File: src/rtl/lsu_bridge.sv
// lsu_bridge: load/store bridge from the MEM stage to an SRAM-like data bus
// (req/addr_ok/data_ok). Decodes load/store opcodes into bus size, byte
// strobes and replicated write data, runs one access at a time through an
// IDLE/ADDR/DATA/DRAIN/DONE machine, and returns the extended load result.
// Optional feature: define LSU_UNALIGNED_EXC_EN to raise adel_o/ades_o on
// misaligned accesses; otherwise addresses are forced to natural alignment.
module lsu_bridge #(
  parameter int DATA_W = 32,
  parameter int ADDR_W = 32
) (
  input  logic                  clk,
  input  logic                  resetn,
  input  logic                  mem_req,
  input  logic [5:0]            op,
  input  logic [ADDR_W-1:0]     addr,
  input  logic [31:0]           wdata,
  input  logic                  flush,
  output logic                  stall_o,
  output logic                  done_o,
  output logic [31:0]           rdata_o,
  output logic                  adel_o,
  output logic                  ades_o,
  output logic [ADDR_W-1:0]     badvaddr_o,
  output logic                  data_req,
  output logic                  data_wr,
  output logic [1:0]            data_size,
  output logic [DATA_W/8-1:0]   data_wstrb,
  output logic [ADDR_W-1:0]     data_addr,
  output logic [DATA_W-1:0]     data_wdata,
  input  logic                  data_addr_ok,
  input  logic                  data_data_ok,
  input  logic [DATA_W-1:0]     data_rdata
);
  localparam int NL   = DATA_W / 8;
  localparam int LN_W = $clog2(NL);

  localparam logic [5:0] OP_LB  = 6'h20;
  localparam logic [5:0] OP_LH  = 6'h21;
  localparam logic [5:0] OP_LW  = 6'h23;
  localparam logic [5:0] OP_LBU = 6'h24;
  localparam logic [5:0] OP_LHU = 6'h25;
  localparam logic [5:0] OP_SB  = 6'h28;
  localparam logic [5:0] OP_SH  = 6'h29;
  localparam logic [5:0] OP_SW  = 6'h2B;

  localparam logic [2:0] S_IDLE  = 3'd0;
  localparam logic [2:0] S_ADDR  = 3'd1;
  localparam logic [2:0] S_DATA  = 3'd2;
  localparam logic [2:0] S_DRAIN = 3'd3;
  localparam logic [2:0] S_DONE  = 3'd4;

  logic [2:0]        state_q, state_d;
  logic [5:0]        op_q;
  logic              wr_q;
  logic [1:0]        size_q;
  logic [NL-1:0]     wstrb_q;
  logic [ADDR_W-1:0] addr_q;
  logic [DATA_W-1:0] wdata_q;
  logic [31:0]       rdata_q;

  logic              op_valid, op_load;
  logic [1:0]        op_size;
  logic              addr_err;
  logic [ADDR_W-1:0] acc_addr;
  logic [LN_W-1:0]   lane;
  logic [NL-1:0]     strb_base;
  logic [DATA_W-1:0] wdata_rep;
  logic              accept;
  logic [31:0]       rd_word;
  logic [31:0]       rd_ext;
  logic              ld_signed;

  // Opcode decode: validity, direction and access size
  always_comb begin
    op_valid = 1'b1;
    op_load  = 1'b1;
    op_size  = 2'd2;
    case (op)
      OP_LB, OP_LBU: op_size = 2'd0;
      OP_LH, OP_LHU: op_size = 2'd1;
      OP_LW:         op_size = 2'd2;
      OP_SB:         begin op_load = 1'b0; op_size = 2'd0; end
      OP_SH:         begin op_load = 1'b0; op_size = 2'd1; end
      OP_SW:         begin op_load = 1'b0; op_size = 2'd2; end
      default:       op_valid = 1'b0;
    endcase
  end

`ifdef LSU_UNALIGNED_EXC_EN
  logic misaligned;
  assign misaligned = ((op_size == 2'd1) && addr[0]) ||
                      ((op_size == 2'd2) && (addr[1:0] != 2'b00));
  // Errors are only reported while idle, so an in-flight access never faults
  assign addr_err   = (state_q == S_IDLE) && mem_req && op_valid && misaligned;
  assign adel_o     = addr_err && op_load;
  assign ades_o     = addr_err && !op_load;
  assign badvaddr_o = addr_err ? addr : '0;
  assign acc_addr   = addr;
`else
  assign addr_err   = 1'b0;
  assign adel_o     = 1'b0;
  assign ades_o     = 1'b0;
  assign badvaddr_o = '0;
  // Force natural alignment by clearing the low address bits
  always_comb begin
    acc_addr = addr;
    if (op_size == 2'd1) acc_addr[0] = 1'b0;
    if (op_size == 2'd2) acc_addr[1:0] = 2'b00;
  end
`endif

  assign lane = acc_addr[LN_W-1:0];

  // Strobe pattern for the access size before shifting to its lane
  always_comb begin
    case (op_size)
      2'd0:    strb_base = NL'(4'h1);
      2'd1:    strb_base = NL'(4'h3);
      default: strb_base = NL'(4'hF);
    endcase
  end

  // Each byte lane takes the source byte it would hold for its own alignment
  for (genvar gi = 0; gi < NL; gi++) begin : g_rep
    assign wdata_rep[8*gi +: 8] = (op_size == 2'd0) ? wdata[7:0] :
                                  (op_size == 2'd1) ? wdata[8*(gi%2) +: 8] :
                                                      wdata[8*(gi%4) +: 8];
  end

  assign accept = (state_q == S_IDLE) && mem_req && op_valid && !addr_err && !flush;

  // Next-state logic, including flush handling for abandoned accesses
  always_comb begin
    state_d = state_q;
    case (state_q)
      S_IDLE:  if (accept) state_d = S_ADDR;
      S_ADDR: begin
        if (flush)             state_d = data_addr_ok ? S_DRAIN : S_IDLE;
        else if (data_addr_ok) state_d = S_DATA;
      end
      S_DATA: begin
        // A response arriving with the flush already completes the access
        if (flush)             state_d = data_data_ok ? S_IDLE : S_DRAIN;
        else if (data_data_ok) state_d = S_DONE;
      end
      S_DRAIN: if (data_data_ok) state_d = S_IDLE;
      S_DONE:  state_d = S_IDLE;
      default: state_d = S_IDLE;
    endcase
  end

  // Pick the addressed lane from the bus word and extend it
  assign rd_word   = 32'(data_rdata >> {addr_q[LN_W-1:0], 3'b000});
  assign ld_signed = (op_q == OP_LB) || (op_q == OP_LH);
  always_comb begin
    case (size_q)
      2'd0:    rd_ext = {{24{ld_signed & rd_word[7]}},  rd_word[7:0]};
      2'd1:    rd_ext = {{16{ld_signed & rd_word[15]}}, rd_word[15:0]};
      default: rd_ext = rd_word;
    endcase
    if (wr_q) rd_ext = 32'h0;
  end

  // State, captured request fields and load result
  always_ff @(posedge clk) begin
    if (!resetn) begin
      state_q <= S_IDLE;
      op_q    <= '0;
      wr_q    <= 1'b0;
      size_q  <= '0;
      wstrb_q <= '0;
      addr_q  <= '0;
      wdata_q <= '0;
      rdata_q <= '0;
    end else begin
      state_q <= state_d;
      if (accept) begin
        op_q    <= op;
        wr_q    <= !op_load;
        size_q  <= op_size;
        wstrb_q <= op_load ? '0 : (strb_base << lane);
        addr_q  <= acc_addr;
        wdata_q <= wdata_rep;
      end
      if ((state_q == S_DATA) && data_data_ok && !flush) rdata_q <= rd_ext;
    end
  end

  assign data_req   = (state_q == S_ADDR);
  assign data_wr    = wr_q;
  assign data_size  = size_q;
  assign data_wstrb = wstrb_q;
  assign data_addr  = addr_q;
  assign data_wdata = wdata_q;
  assign rdata_o    = rdata_q;
  assign done_o     = (state_q == S_DONE) && !flush;
  assign stall_o    = ((state_q == S_IDLE) && mem_req && op_valid && !addr_err) ||
                      (state_q == S_ADDR) || (state_q == S_DATA) || (state_q == S_DRAIN);

endmodule

File: config.mk
export PLATFORM = asap7
export DESIGN_NAME = lsu_bridge
export DESIGN_NICKNAME = d
export VERILOG_FILES = /design/src/rtl/lsu_bridge.sv
export SDC_FILE = /design/constraint.sdc
export NUM_CORES = 1
export LEC_CHECK = 0
export CORE_MARGIN = 2.5
export CORE_UTILIZATION = 50
export CORNER = BC
export CTS_BUF_LIST = BUFx16f_ASAP7_75t_R
export DETAILED_ROUTE_END_ITERATION = 8
export DONT_BUFFER_PORTS = 1
export PLACE_DENSITY = 0.68
export SKIP_CTS_REPAIR_TIMING = 1
export SLEW_MARGIN = 20
export SYNTH_ARGS = -nofsm -noshare
export SYNTH_HDL_FRONTEND = slang
export SYNTH_SLANG_ARGS = --single-unit
File: constraint.sdc
# times in ps, capacitances in fF
create_clock -name clk -period 260 [get_ports clk]
set_input_delay 13 -clock clk [delete_from_list [all_inputs] [get_ports clk]]
set_output_delay 13 -clock clk [all_outputs]
set_load 0.5 [all_outputs]
File: asap7_excerpts/config.mk
# From asap7/config.mk (excerpt)
# A value set with ?= is a default, which the design's own settings replace.
export DONT_USE_CELLS          = *x1p*_ASAP7* *xp*_ASAP7*
export DONT_USE_CELLS          += SDF* ICG*
export MIN_ROUTING_LAYER       ?= M2
export MIN_CLK_ROUTING_LAYER   ?= M4
export MAX_ROUTING_LAYER       ?= M7
File: asap7_excerpts/tech.lef
# From asap7/lef/asap7_tech_1x_201209.lef (excerpt)
LAYER M1
  TYPE ROUTING ;
  DIRECTION VERTICAL ;
  PITCH 0.036 ;
  WIDTH 0.018 ;
END M1
LAYER M2
  TYPE ROUTING ;
  DIRECTION HORIZONTAL ;
  WIDTH 0.018 ;
  PITCH 0.045 0.036 ;
END M2
LAYER M3
  TYPE ROUTING ;
  DIRECTION VERTICAL ;
  PITCH 0.036 ;
  WIDTH 0.018 ;
END M3
LAYER M4
  TYPE ROUTING ;
  DIRECTION HORIZONTAL ;
  PITCH 0.048 ;
  WIDTH 0.024 ;
END M4
LAYER M5
  TYPE ROUTING ;
  DIRECTION VERTICAL ;
  PITCH 0.048 ;
  WIDTH 0.024 ;
END M5
LAYER M6
  TYPE ROUTING ;
  DIRECTION HORIZONTAL ;
  PITCH 0.064 ;
  WIDTH 0.032 ;
END M6
LAYER M7
  TYPE ROUTING ;
  DIRECTION VERTICAL ;
  PITCH 0.064 ;
  WIDTH 0.032 ;
  TYPE ROUTING ;
  DIRECTION VERTICAL ;
END M7
# From asap7/lef/asap7sc7p5t_28_R_1x_220121a.lef (excerpt)
SITE asap7sc7p5t
  CLASS CORE ;
  SIZE 0.054 BY 0.270 ;
END asap7sc7p5t
File: asap7_excerpts/setRC.tcl
# From asap7/setRC.tcl (excerpt)
# kohm/um and fF/um, for estimates until the routed wires are extracted.
set_layer_rc -layer M2 -resistance 4.62311E-02 -capacitance 1.84542E-01
set_layer_rc -layer M3 -resistance 3.63251E-02 -capacitance 1.53955E-01
set_layer_rc -layer M4 -resistance 2.03083E-02 -capacitance 1.89434E-01
set_layer_rc -layer M5 -resistance 1.93005E-02 -capacitance 1.71593E-01
set_layer_rc -layer M6 -resistance 1.18619E-02 -capacitance 1.76146E-01
set_layer_rc -layer M7 -resistance 1.25311E-02 -capacitance 1.47030E-01
set_wire_rc -signal -resistance 3.23151E-02 -capacitance 1.73323E-01
set_wire_rc -clock -resistance 5.13971E-02 -capacitance 1.44549E-01
File: asap7_excerpts/cells.lib
/* An excerpt, not the whole library; the values are those that the flow read. It holds, for a
   selection of cell families, the type with the most instances after synthesis of the first run.
   Some cells of the worst setup path after layout of the first run are included. Delay tables are
   given for some arcs of that path, cut to the rows and columns near its slews and loads. Where
   several tables fit an arc's edges, the slowest sets its delay; tables that set no delay on this
   path are left out. Units and nominal conditions, the same in each file, are given once. Other
   cells, attributes and tables are omitted. */
/* asap7/lib/NLDM/asap7sc7p5t_INVBUF_RVT_FF_nldm_220122.lib.gz */
library (asap7sc7p5t_INVBUF_RVT_FF_nldm_211120) {
  delay_model : table_lookup;
  capacitive_load_unit (1,ff);
  leakage_power_unit : "1pW";
  time_unit : "1ps";
  voltage_unit : "1V";
  input_threshold_pct_fall : 50;
  input_threshold_pct_rise : 50;
  nom_temperature : 0;
  nom_voltage : 0.77;
  output_threshold_pct_fall : 50;
  output_threshold_pct_rise : 50;
  slew_lower_threshold_pct_fall : 10;
  slew_lower_threshold_pct_rise : 10;
  slew_upper_threshold_pct_fall : 90;
  slew_upper_threshold_pct_rise : 90;
  operating_conditions (PVT_0P77V_0C) {
    process : 1;
    temperature : 0;
    voltage : 0.77;
  }
  lu_table_template (delay_template_7x7_x1) {
    variable_1 : input_net_transition;
    variable_2 : total_output_net_capacitance;
  }
  cell (BUFx2_ASAP7_75t_R) {
    area : 0.0729;
    pin (Y) {
      direction : output;
      function : "A";
      timing () {
        related_pin : "A";
        timing_sense : positive_unate;
        timing_type : combinational;
        cell_rise (delay_template_7x7_x1) {
          index_1 ("5, 10, 20");
          index_2 ("1.44, 2.88");
          values ( \
            "12.833, 15.1458", \
            "14.375, 16.6819", \
            "17.1077, 19.4002" \
          );
        }
      }
    }
    pin (A) {
      direction : input;
      capacitance : 0.577042;
    }
  }
  cell (INVx1_ASAP7_75t_R) {
    area : 0.04374;
    leakage_power () {
      value : 32.6162;
    }
    pin (Y) {
      direction : output;
      function : "!A";
    }
    pin (A) {
      direction : input;
      capacitance : 0.683716;
    }
  }
}
/* asap7/lib/NLDM/asap7sc7p5t_OA_RVT_FF_nldm_211120.lib.gz */
library (asap7sc7p5t_OA_RVT_FF_nldm_211120) {
  lu_table_template (delay_template_7x7_x1) {
    variable_1 : input_net_transition;
    variable_2 : total_output_net_capacitance;
  }
  cell (OA21x2_ASAP7_75t_R) {
    area : 0.10206;
    pin (Y) {
      direction : output;
      function : "(A1 * B) + (A2 * B)";
      timing () {
        related_pin : "A1";
        timing_sense : positive_unate;
        timing_type : combinational;
        cell_rise (delay_template_7x7_x1) {
          index_1 ("40, 80");
          index_2 ("1.44, 2.88");
          values ( \
            "24.225, 26.8158", \
            "29.7245, 32.3504" \
          );
        }
      }
      timing () {
        related_pin : "B";
        timing_sense : positive_unate;
        timing_type : combinational;
        when : "(A1 * !A2)";
        cell_rise (delay_template_7x7_x1) {
          index_1 ("5, 10, 20");
          index_2 ("1.44, 2.88");
          values ( \
            "16.2206, 18.7715", \
            "17.1387, 19.688", \
            "18.9316, 21.4773" \
          );
        }
      }
    }
    pin (A1) {
      direction : input;
      capacitance : 0.618357;
    }
    pin (A2) {
      direction : input;
      capacitance : 0.64849;
    }
    pin (B) {
      direction : input;
      capacitance : 0.636321;
    }
  }
}
/* asap7/lib/NLDM/asap7sc7p5t_SIMPLE_RVT_FF_nldm_211120.lib.gz */
library (asap7sc7p5t_SIMPLE_RVT_FF_nldm_250407) {
  lu_table_template (delay_template_7x7) {
    variable_1 : input_net_transition;
    variable_2 : total_output_net_capacitance;
  }
  cell (AND2x2_ASAP7_75t_R) {
    area : 0.08748;
    cell_leakage_power : 91.3895;
    leakage_power () {
      value : 91.3895;
    }
    pin (Y) {
      direction : output;
      function : "(A * B)";
    }
    pin (A) {
      direction : input;
      capacitance : 0.565527;
    }
    pin (B) {
      direction : input;
      capacitance : 0.577011;
    }
  }
  cell (NAND2x1_ASAP7_75t_R) {
    area : 0.08748;
    pin (Y) {
      direction : output;
      function : "(!A) + (!B)";
      timing () {
        related_pin : "B";
        timing_sense : negative_unate;
        timing_type : combinational;
        cell_fall (delay_template_7x7) {
          index_1 ("20, 40, 80");
          index_2 ("1.44, 2.88, 5.76");
          values ( \
            "9.95867, 13.8238, 19.9753", \
            "12.2779, 17.3905, 25.3686", \
            "14.7092, 21.5665, 32.2384" \
          );
        }
      }
    }
    pin (A) {
      direction : input;
      capacitance : 1.07898;
    }
    pin (B) {
      direction : input;
      capacitance : 1.08055;
    }
  }
  cell (NOR2x2_ASAP7_75t_R) {
    area : 0.1458;
    pin (Y) {
      direction : output;
      function : "(!A * !B)";
      timing () {
        related_pin : "B";
        timing_sense : negative_unate;
        timing_type : combinational;
        cell_rise (delay_template_7x7) {
          index_1 ("40, 80");
          index_2 ("5.76, 11.52, 23.04, 46.08");
          values ( \
            "21.14, 30.3126, 45.4381, 75.0007", \
            "27.2185, 39.2934, 57.8292, 88.1072" \
          );
        }
      }
    }
    pin (A) {
      direction : input;
      capacitance : 2.10831;
    }
    pin (B) {
      direction : input;
      capacitance : 2.22658;
    }
  }
  cell (OR4x1_ASAP7_75t_R) {
    area : 0.10206;
    pin (Y) {
      direction : output;
      function : "(A) + (B) + (C) + (D)";
      timing () {
        related_pin : "D";
        timing_sense : positive_unate;
        timing_type : combinational;
        cell_fall (delay_template_7x7) {
          index_1 ("20, 40");
          index_2 ("11.52, 23.04");
          values ( \
            "57.4055, 84.3501", \
            "59.9948, 86.9274" \
          );
        }
      }
    }
    pin (A) {
      direction : input;
      capacitance : 0.65693;
    }
    pin (B) {
      direction : input;
      capacitance : 0.613645;
    }
    pin (C) {
      direction : input;
      capacitance : 0.612334;
    }
    pin (D) {
      direction : input;
      capacitance : 0.630443;
    }
  }
}
/* asap7/lib/NLDM/asap7sc7p5t_SEQ_RVT_FF_nldm_220123.lib */
library (asap7sc7p5t_SEQ_RVT_FF_nldm_220123) {
  lu_table_template (delay_template_7x7) {
    variable_1 : input_net_transition;
    variable_2 : total_output_net_capacitance;
  }
  cell (DFFHQNx1_ASAP7_75t_R) {
    area : 0.2916;
    leakage_power () {
      value : 150.698;
    }
    pin (QN) {
      direction : output;
      function : "IQN";
      timing () {
        related_pin : "CLK";
        timing_sense : non_unate;
        timing_type : rising_edge;
        cell_rise (delay_template_7x7) {
          index_1 ("5, 10, 20");
          index_2 ("5.76, 11.52");
          values ( \
            "51.6495, 67.6078", \
            "53.2093, 69.1807", \
            "55.7888, 71.7458" \
          );
        }
      }
    }
    pin (CLK) {
      direction : input;
      capacitance : 0.52201;
    }
    pin (D) {
      direction : input;
      capacitance : 0.62135;
    }
    ff (IQN,IQNN) {
      clocked_on : "CLK";
      next_state : "!D";
    }
  }
}
; The excerpt's cells in the synthesized netlist of the first run
[synth_cell_usage]
columns = cell_type, count, area_um2
row1 = INVx1, 115, 5.030
row2 = DFFHQNx1, 111, 32.368
row3 = AND2x2, 69, 6.036
row4 = OA21x2, 68, 6.940
row5 = BUFx2, 68, 4.957
row6 = NAND2x1, 5, 0.437
row7 = OR4x1, 3, 0.306
row8 = NOR2x2, 1, 0.146
row9 = other types (30), 278, 29.962
row10 = total, 718, 86.182

; Slew, load and delay along the final worst setup path of the first run
; With extracted wires. A load is pins plus wire; the timer also models wire resistance, so a delay can differ from the table's value at that load.
[layout_path_start]
path_kind = register to register
launch_clock_arrival_ps = 38.3
[layout_arcs]
columns = cell_type, pins, edges, input_wire_delay_ps, in_slew_ps, fanout, output_load_fF, cell_delay_ps, t_out_ps
row1 = DFFHQNx1, CLK->QN, rise->rise, 0.0, 9.6, 8, 7.45, 57.5, 95.8
row2 = NAND2x1, B->Y, rise->fall, 0.7, 53.2, 4, 2.88, 18.7, 115.1
row3 = OR4x1, D->Y, fall->fall, 0.2, 25.5, 11, 11.96, 57.1, 172.4
row4 = NOR2x2, B->Y, fall->rise, 2.1, 70.0, 16, 11.73, 35.4, 209.9
row5 = OA21x2, A1->Y, rise->rise, 4.8, 55.1, 1, 0.68, 24.9, 239.6
row6 = BUFx2, A->Y, rise->rise, 0.1, 7.7, 1, 0.75, 12.5, 252.1
row7 = OA21x2, B->Y, rise->rise, 0.1, 5.5, 1, 1.02, 15.6, 267.8
[layout_capture]
arrival_ps = 267.9
required_time_ps = 289.9
path_slack_ps = 22.0

==> metrics.md, run 1 <==
| Metric | Value |
|---|---|
| Post-Synthesis Cells | 718 |
| NetSw | 339 uW |
| Switching fraction of total power | 23.3% |
| ANT nets after route | 0 |
| Main synth FF type | DFFHQNx1 |
| Final min period | 238 ps |
| Row Count | 47 |
| Logic gate share of total power | 12.0% |
| Fmax | 4.20 GHz |
| Full die area | 329 sq um |
| WP buf/inv | 1 |
| Global-route usage over all layers | 8.32% |
| # diodes | 0 |
| Sink Count | 111 |
| Crit start category | flip-flop |
| Global placer's final weighted congestion | between 0.5 and 0.6 |
| CTS Buffer Depth | 2 |
| Vias in the first global route | 5564 |
| Chip Height | 18.1 microns |
| Peak VDD IR | 4.92 mV |
| H-tree depth | 3 |
| Seq pwr share | 46.5% |
| Placed insts | 769 |
| Post-Synthesis Cell Area | 86.2 sq um |
| Slowest cell on crit path | DFFHQNx1 |
| Worst Setup EP | rdata_o[24] |
| Max-cap violations | 0 |
| Latest clock arrival within the worst-skew pair | 39 ps |
| Port bufs | 0 |
| Layout Cells excl Fill | between 800 and 900 |
| Area post-placement | between 80 and 90 sq um |
| Cell Int Power | 1120 uW |
| Endpoints failing hold | 0 |
| Wire length per cell | around 2.9 microns |
| Worst r2r dst | rdata_o[24] |
| Pwr Total | 1460 uW |
| Warnings, synthesis | 1 |
| Num CTS Buffers | 9 |
| Crit path max-delay family | simple AND/OR/NAND/NOR gates |
| Hold Crit Class | primary input to flip-flop |
| Status | finished clean |
| Top cell by count, worst path | OA21x2 |
| Mean number of vias per cell | 7.46 |
| GRT overflow | 0 |
| CTS Root Cell | BUFx16f |
| RSZ-0062 raised after global routing | false |
| Final worst setup slack | 22.0 ps |
| Share of cells above drive strength 1 | 49.7% |
| Pre-antenna DRT Iters | 4 |
| Fin crit share | 91.5% |
| CTS clk-pin slew, worst paths | 11 ps |
| Pwr/cell area | 15300 mW/mm^2 |
| Crit path capture type | flip-flop |
| Final wirelength | 2.58 mm |
| Sequential area share after synthesis | a little under two fifths |
| Layout Skew | roughly 3.4 ps |
| Initial Util | 52.0% |
| Synth Register Bits | 111 |
| FF-to-FF path depth | 6 |
| Hpwl dp | 1.88 mm |
| Netlist cell types | 38 |
| Crit-path max FO | 16 |
| Slew Viols, Final | 0 |
| Worst slew pin tran | 110 ps |
| Clock power frac | 41.5% |
| Slew headroom | 65.5% |
| Largest net degree at the start of global routing | about 110 |
| DR vias | 6615 |
| DP Worst Slack | 34.2 ps |
| Core footprint | 166 sq um |
| R2R Path Start | state_q[0] |
| Setup-violating endpoint count in the final report | 0 |
| Setup total negative slack | 0 ps |
| First-pass GRT wire length | 3.33 mm |
| Fin area | 94.9 sq um |
| Critical Path RT | 290 ps |
| Worst setup startpoint | state_q[0] |
| # IOs | around 250 |
| Leak | 0.0665 uW |
| R2r setup slk | 22 ps |
| Die W | roughly 18 microns |
| Critical path class | flip-flop to flip-flop |
| Number of cells on the critical path | 6 |
| DRT iter0 DRCs | 183 |
| Area growth syn-to-layout | 10.2% |
| Post-layout nets | between 800 and 900 |
| Worst path arrival time | 268 ps |
| CTS tree | built |
| Slowest stage delay, CP | 58 ps |
| Synth async-reset ratio | 0% |
| DRC violations left | 0 |
| Crit-path cells | NAND2x1 -> OR4x1 -> NOR2x2 -> OA21x2 -> BUFx2 -> OA21x2 |
| Post-synthesis average cell area | 0.120 sq um |
[layout make-up]
class | count | area, sq um
Clock inverter | 6 | 0.321
Timing Repair Buffer | 111 | 8.34
Multi-Input combinational cell | 404 | 41.3
Fill cell | 830 | 70.9
Tap cell | 94 | 2.74
Sequential cell | 111 | 32.4
Inverter | 117 | 5.18
Tie cell | 34 | 1.49
Clock buffer | 10 | 3.21
[cells in the mapped netlist (2+ instances only)]
library cell    n  area share, %
NOR2x1          3           0.30
INVx1         115            5.8
BUFx3           4           0.41
OA211x2        67            9.1
AND4x1          8           0.95
OAI22x1         8            1.4
DFFHQNx1      111             38
OR2x2          47            4.8
AOI21x1        12            1.6
OR4x1           3           0.36
BUFx2          68            5.8
BUFx6f         11            1.9
OR3x1          15            1.5
AO21x1         47            4.8
AO32x1         12            1.6
AND3x1         10            1.0
OA21x2         68            8.1
AO22x1          8            1.2
NAND2x1         5           0.51
AND2x2         69            7.0
AO21x2          9            1.1
AO211x2         2           0.54
[metal layers]
metal	wire, microns	GRT usage [%]
M3	1080	13.9
M7	0	0
M5	224	5.31
M4	486	7.49
M2	792	15.0
M6	1	0
[how the worst min path moves through the flow]
stage	startpoint	to	depth (start not counted)
5_1_grt	op[1]	op_q[1]	2
4_1_cts	flush	state_q[2]	2
3_5_place_dp	flush	state_q[2]	2
3_3_place_gp	flush	state_q[2]	2
2_1_floorplan	resetn	data_addr[0]	2
6_report	resetn	data_wdata[13]	3
[metrics by stage]
| step | util (%) | hold slack (ps) |
|---|---|---|
| finish | 57.3 | 1.16 |
| global placement | 50.6 | 21.9 |
| global route | 57.3 | 0.256 |
| floorplan | - | 20.0 |
| CTS | 52.8 | -21.2 |
| detailed placement | 50.6 | 22.0 |
[worst min-delay path, delay by kind of cell]
family	cells	cell delay [ps]
AOI/OAI and AO/OA	2	23
buffers and inverters	1	12
[flip-flops by register name (all words and copies together), names as in the netlist]
name,flops
state_q,3
data_size,2
data_wdata,32
rdata_o,32
op_q,5
data_wstrb,4
data_addr,32
data_wr,1
[layout by cell type, fill, tap and decap left out, types with 5 or more instances in the layout]
cell | synthesis | final
OA21x2 | 68 | 68
AO22x1 | 8 | 8
AO21x2 | 9 | 9
AND4x1 | 8 | 8
BUFx2 | 68 | 102
AO21x1 | 47 | 47
OR2x2 | 47 | 47
OA211x2 | 67 | 67
AOI21x1 | 12 | 12
NAND2x1 | 5 | 5
BUFx16f | 0 | 10
AND2x2 | 69 | 69
TIELOx1 | 1 | 34
BUFx3 | 4 | 7
OR3x1 | 15 | 15
INVx1 | 115 | 118
AND3x1 | 10 | 10
OAI22x1 | 8 | 8
DFFHQNx1 | 111 | 111
AO32x1 | 12 | 12
[kinds of logic after synthesis]
family | share of synthesized area, %
AO/OA/AOI/OAI | 30.0
flip-flops | 37.6
XOR/XNOR | 0.186
buffers and inverters | 14.5
other | 0.0508
AND/OR/NAND/NOR | 17.8
[power by group through the flow]
stage	Combinational (uW)	Clock, uW	Sequential (uW)
global route	183	628	677
finish	175	605	677
global placement	132	0	696
detailed placement	133	0	697
floorplan	154	0	692
CTS	134	609	678
Note: power is estimated with default switching activity, not from simulation.
==> inputs of run 2 (changes only) <==
- ABC_AREA: not set -> 1
==> metrics.md, run 2 <==
| Metric | Value |
|---|---|
| Main combinational cell family by area after synthesis | compound AO/OA/AOI/OAI gates |
| Fmax | 4.25 GHz |
| Num CTS Buffers | 9 |
| H-tree depth | 3 |
| Placed insts | 845 |
| WHS Path Cells | 3 |
| Fin crit share | 90.5% |
| Critical Path RT | 291 ps |
| WP buf/inv | 4 |
| Synth Register Bits | 111 |
| Worst path arrival time | 266 ps |
| Status | finished, violations left |
| Slew headroom | between 60% and 70% |
| Critical path class | flip-flop to flip-flop |
| DRT iter0 DRCs | 177 |
| Core footprint | 179 sq um |
| Worst r2r dst | data_addr[30] |
| Largest net degree at the start of global routing | 44 |
| Sink Count | 111 |
| Compound-gate portion of the synthesized area | 34.3% |
| # diodes | 0 |
| CTS Root Cell | BUFx16f |
| DR vias | ~6900 |
| Crit-path cells | INVx1 -> NOR3x1 -> NAND3x2 -> BUFx3 -> OAI21x1 -> BUFx2 -> AOI21x1 -> BUFx2 |
| Port bufs | 0 |
| Post-synthesis average cell area | 0.118 sq um |
| Synth area leaders | DFFHQNx1 (35%), AOI21x1 (15%), OAI21x1 (9.3%), NAND2x1 (7.1%), INVx1 (6.6%) |
| Adder-Cell Fraction of Synth Area | 0% |
| Setup total negative slack | 0 ps |
| R2r setup slk | ~25 ps |
| Peak VDD IR | ~5 mV |
| Final min period | 235 ps |
| Pre-antenna DRT Iters | 6 |
| Min Hold Slack | -8.66 ps |
| Number of cells on the critical path | 8 |
| Synth async-reset ratio | 0% |
| Mean number of vias per cell | about 6.7 |
| Crit start category | flip-flop |
| Hold Startpoint | data_rdata[26] |
| # IOs | 248 |
| Leak | 0.0630 uW |
| DRC violations left | 0 |
| Area growth syn-to-layout | 17.1% |
| CTS tree | built |
| Multi-input gate area | 46.7 sq um |
| Full die area | 344 sq um |
| Setup-violating endpoint count in the final report | 0 |
| Slowest stage delay, CP | 45 ps |
| Crit path max-delay family | buffers and inverters |
| Top cell by count, worst path | BUFx2 |
| ANT nets after route | 0 |
| Worst slew pin tran | 112 ps |
| Hpwl dp | approximately 1.9 mm |
| Crit-path max FO | 23 |
| FF-to-FF path depth | 8 |
| R2R Path Start | state_q[2] |
| Vias in the first global route | approximately 6000 |
| Post-synth top area share | 35.3% |
| Leading area contributor after synthesis | DFFHQNx1 |
| Slowest cell on crit path | DFFHQNx1 |
| Hold Crit Class | primary input to flip-flop |
| Global placer's final weighted congestion | just under 0.6 |
| Fillers | 934 |
| Warnings, synthesis | 1 |
| CTS Buffer Depth | 2 |
| Slew Viols, Final | 0 |
| WL M2 | roughly 750 microns |
| Max-cap violations | 0 |
| Top Metal Used | M5 |
| Commonest non-fill, non-tap cell in the layout | BUFx2 |
| Row Count | 49 |
| GRT overflow | 0 |
| RSZ-0062 raised after global routing | false |
| Commonest cells after routing, fill and taps aside | BUFx2 (173), INVx1 (138), AOI21x1 (121), DFFHQNx1 (111), NAND2x1 (74) |
| Post-layout nets | between 1000 and 1500 |
| Violated checks | hold timing |
| Latest clock arrival within the worst-skew pair | 40 ps |
| Post-synthesis simple-gate area fraction | 16.4% |
| DR WL M4 | 404 microns |
| Endpoints failing hold | 16 |
| Most numerous cell in the Yosys netlist | INVx1 |
| Top post-synthesis cells by count | INVx1 (138), AOI21x1 (121), DFFHQNx1 (111) |
| Wire length per cell | around 2.4 microns |
| Post-Synthesis Cell Area | 91.8 sq um |
| M3 wire length | 1.14 mm |
| Final wirelength | 2.50 mm |
| Sequential area share after synthesis | 35.3% |
| Post-synthesis xor/xnor area fraction | 0% |
| CTS clk-pin slew, worst paths | 11 ps |
| Storage element area | 32.4 sq um |
| Global-route usage over all layers | about 8.1% |
| First-pass GRT wire length | 3.44 mm |
| Pwr/cell area | 14200 mW/mm^2 |
| Main synth FF type | DFFHQNx1 |
| Netlist cell types | 30 |
| Layout Cells excl Fill | about 1000 |
| Worst Hold End | rdata_o[26] |
| Initial Util | 51.4% |
| Post-Synthesis Cells | 781 |
| Layout Skew | 3.62 ps |
| Share of cells above drive strength 1 | between 20% and 30% |
| Chip Height | 18.6 microns |
| Crit path capture type | flip-flop |
| Die W | 18.6 microns |
run 2: cell count changes in the layout (fill, tap and decap cells not counted), moves of 44 or more:
cell,change
AOI21x1,+109
OAI21x1,+72
NAND2x1,+69
OA21x2,-48
OA211x2,-67
OR2x2,-44
AND2x2,-49
BUFx2,+71
run 2: metal layers:
layer | vias up | global-route usage [%]
M7 | - | 0
M3 | 465 | 14.7
M5 | 0 | 4.69
M6 | 0 | 0
M1 | 2727 | -
M2 | 3528 | 13.9
M4 | 166 | 7.08
run 2: power breakdown:
group | internal [uW] | switching (uW)
registers | 668 | 11.7
clock network | 335 | 283
logic | 103 | 126
run 2: cell type report:
| cell class | instances | area share [%] |
|---|---|---|
| Tap cell | 98 | 2.66 |
| Multi-Input combinational cell | 445 | 43.4 |
| Tie cell | 34 | 1.38 |
| Inverter | 140 | 5.75 |
| Sequential cell | 111 | 30.1 |
| Clock inverter | 7 | 0.651 |
| Timing Repair Buffer | 190 | 13.4 |
| Clock buffer | 9 | 2.68 |
run 2: per-stage QoR:
| step | power [uW] | hold slack, ps | instance area [sq um] | util, % | worst slack (ps) |
|---|---|---|---|---|---|
| after global placement | 861 | 16.0 | 91.3 | 51.1 | 56.2 |
| after detailed placement | 864 | 16.0 | 91.3 | 51.1 | 52.5 |
| after floorplan | 868 | 15.8 | 93.3 | - | 73.9 |
| after CTS | 1470 | -28.5 | 94.9 | 53.1 | 52.6 |
| final | 1530 | -8.66 | 108 | 60.2 | 24.8 |
| after global routing | 1560 | -8.95 | 108 | 60.2 | 11.0 |
run 2: cell families (layout without fill, tap and decap cells):
kind of cell | after synthesis | after routing
AOI/OAI and AO/OA | 282 | 282
buffers and inverters | 224 | 346
DFF | 111 | 111
other | 1 | 34
and+or+nand+nor | 163 | 163
run 2: how the worst max path moves through the flow:
| stage | slack (ps) | start | to |
|---|---|---|---|
| 2_1_floorplan | 74 | state_q[2] | data_addr[20] |
| 5_1_grt | 11 | state_q[2] | data_addr[18] |
| 6_report | 25 | state_q[2] | data_addr[30] |
| 3_5_place_dp | 52 | state_q[2] | data_wdata[29] |
| 4_1_cts | 53 | state_q[2] | data_addr[15] |
| 3_3_place_gp | 56 | state_q[2] | op_q[4] |
run 2: worst register-to-register path: stages, from the launching register on:
cell      delay (ps)
DFFHQNx1          45
INVx1             25
NOR3x1            24
NAND3x2           32
BUFx3             42
OAI21x1           16
BUFx2             17
AOI21x1           10
BUFx2             16
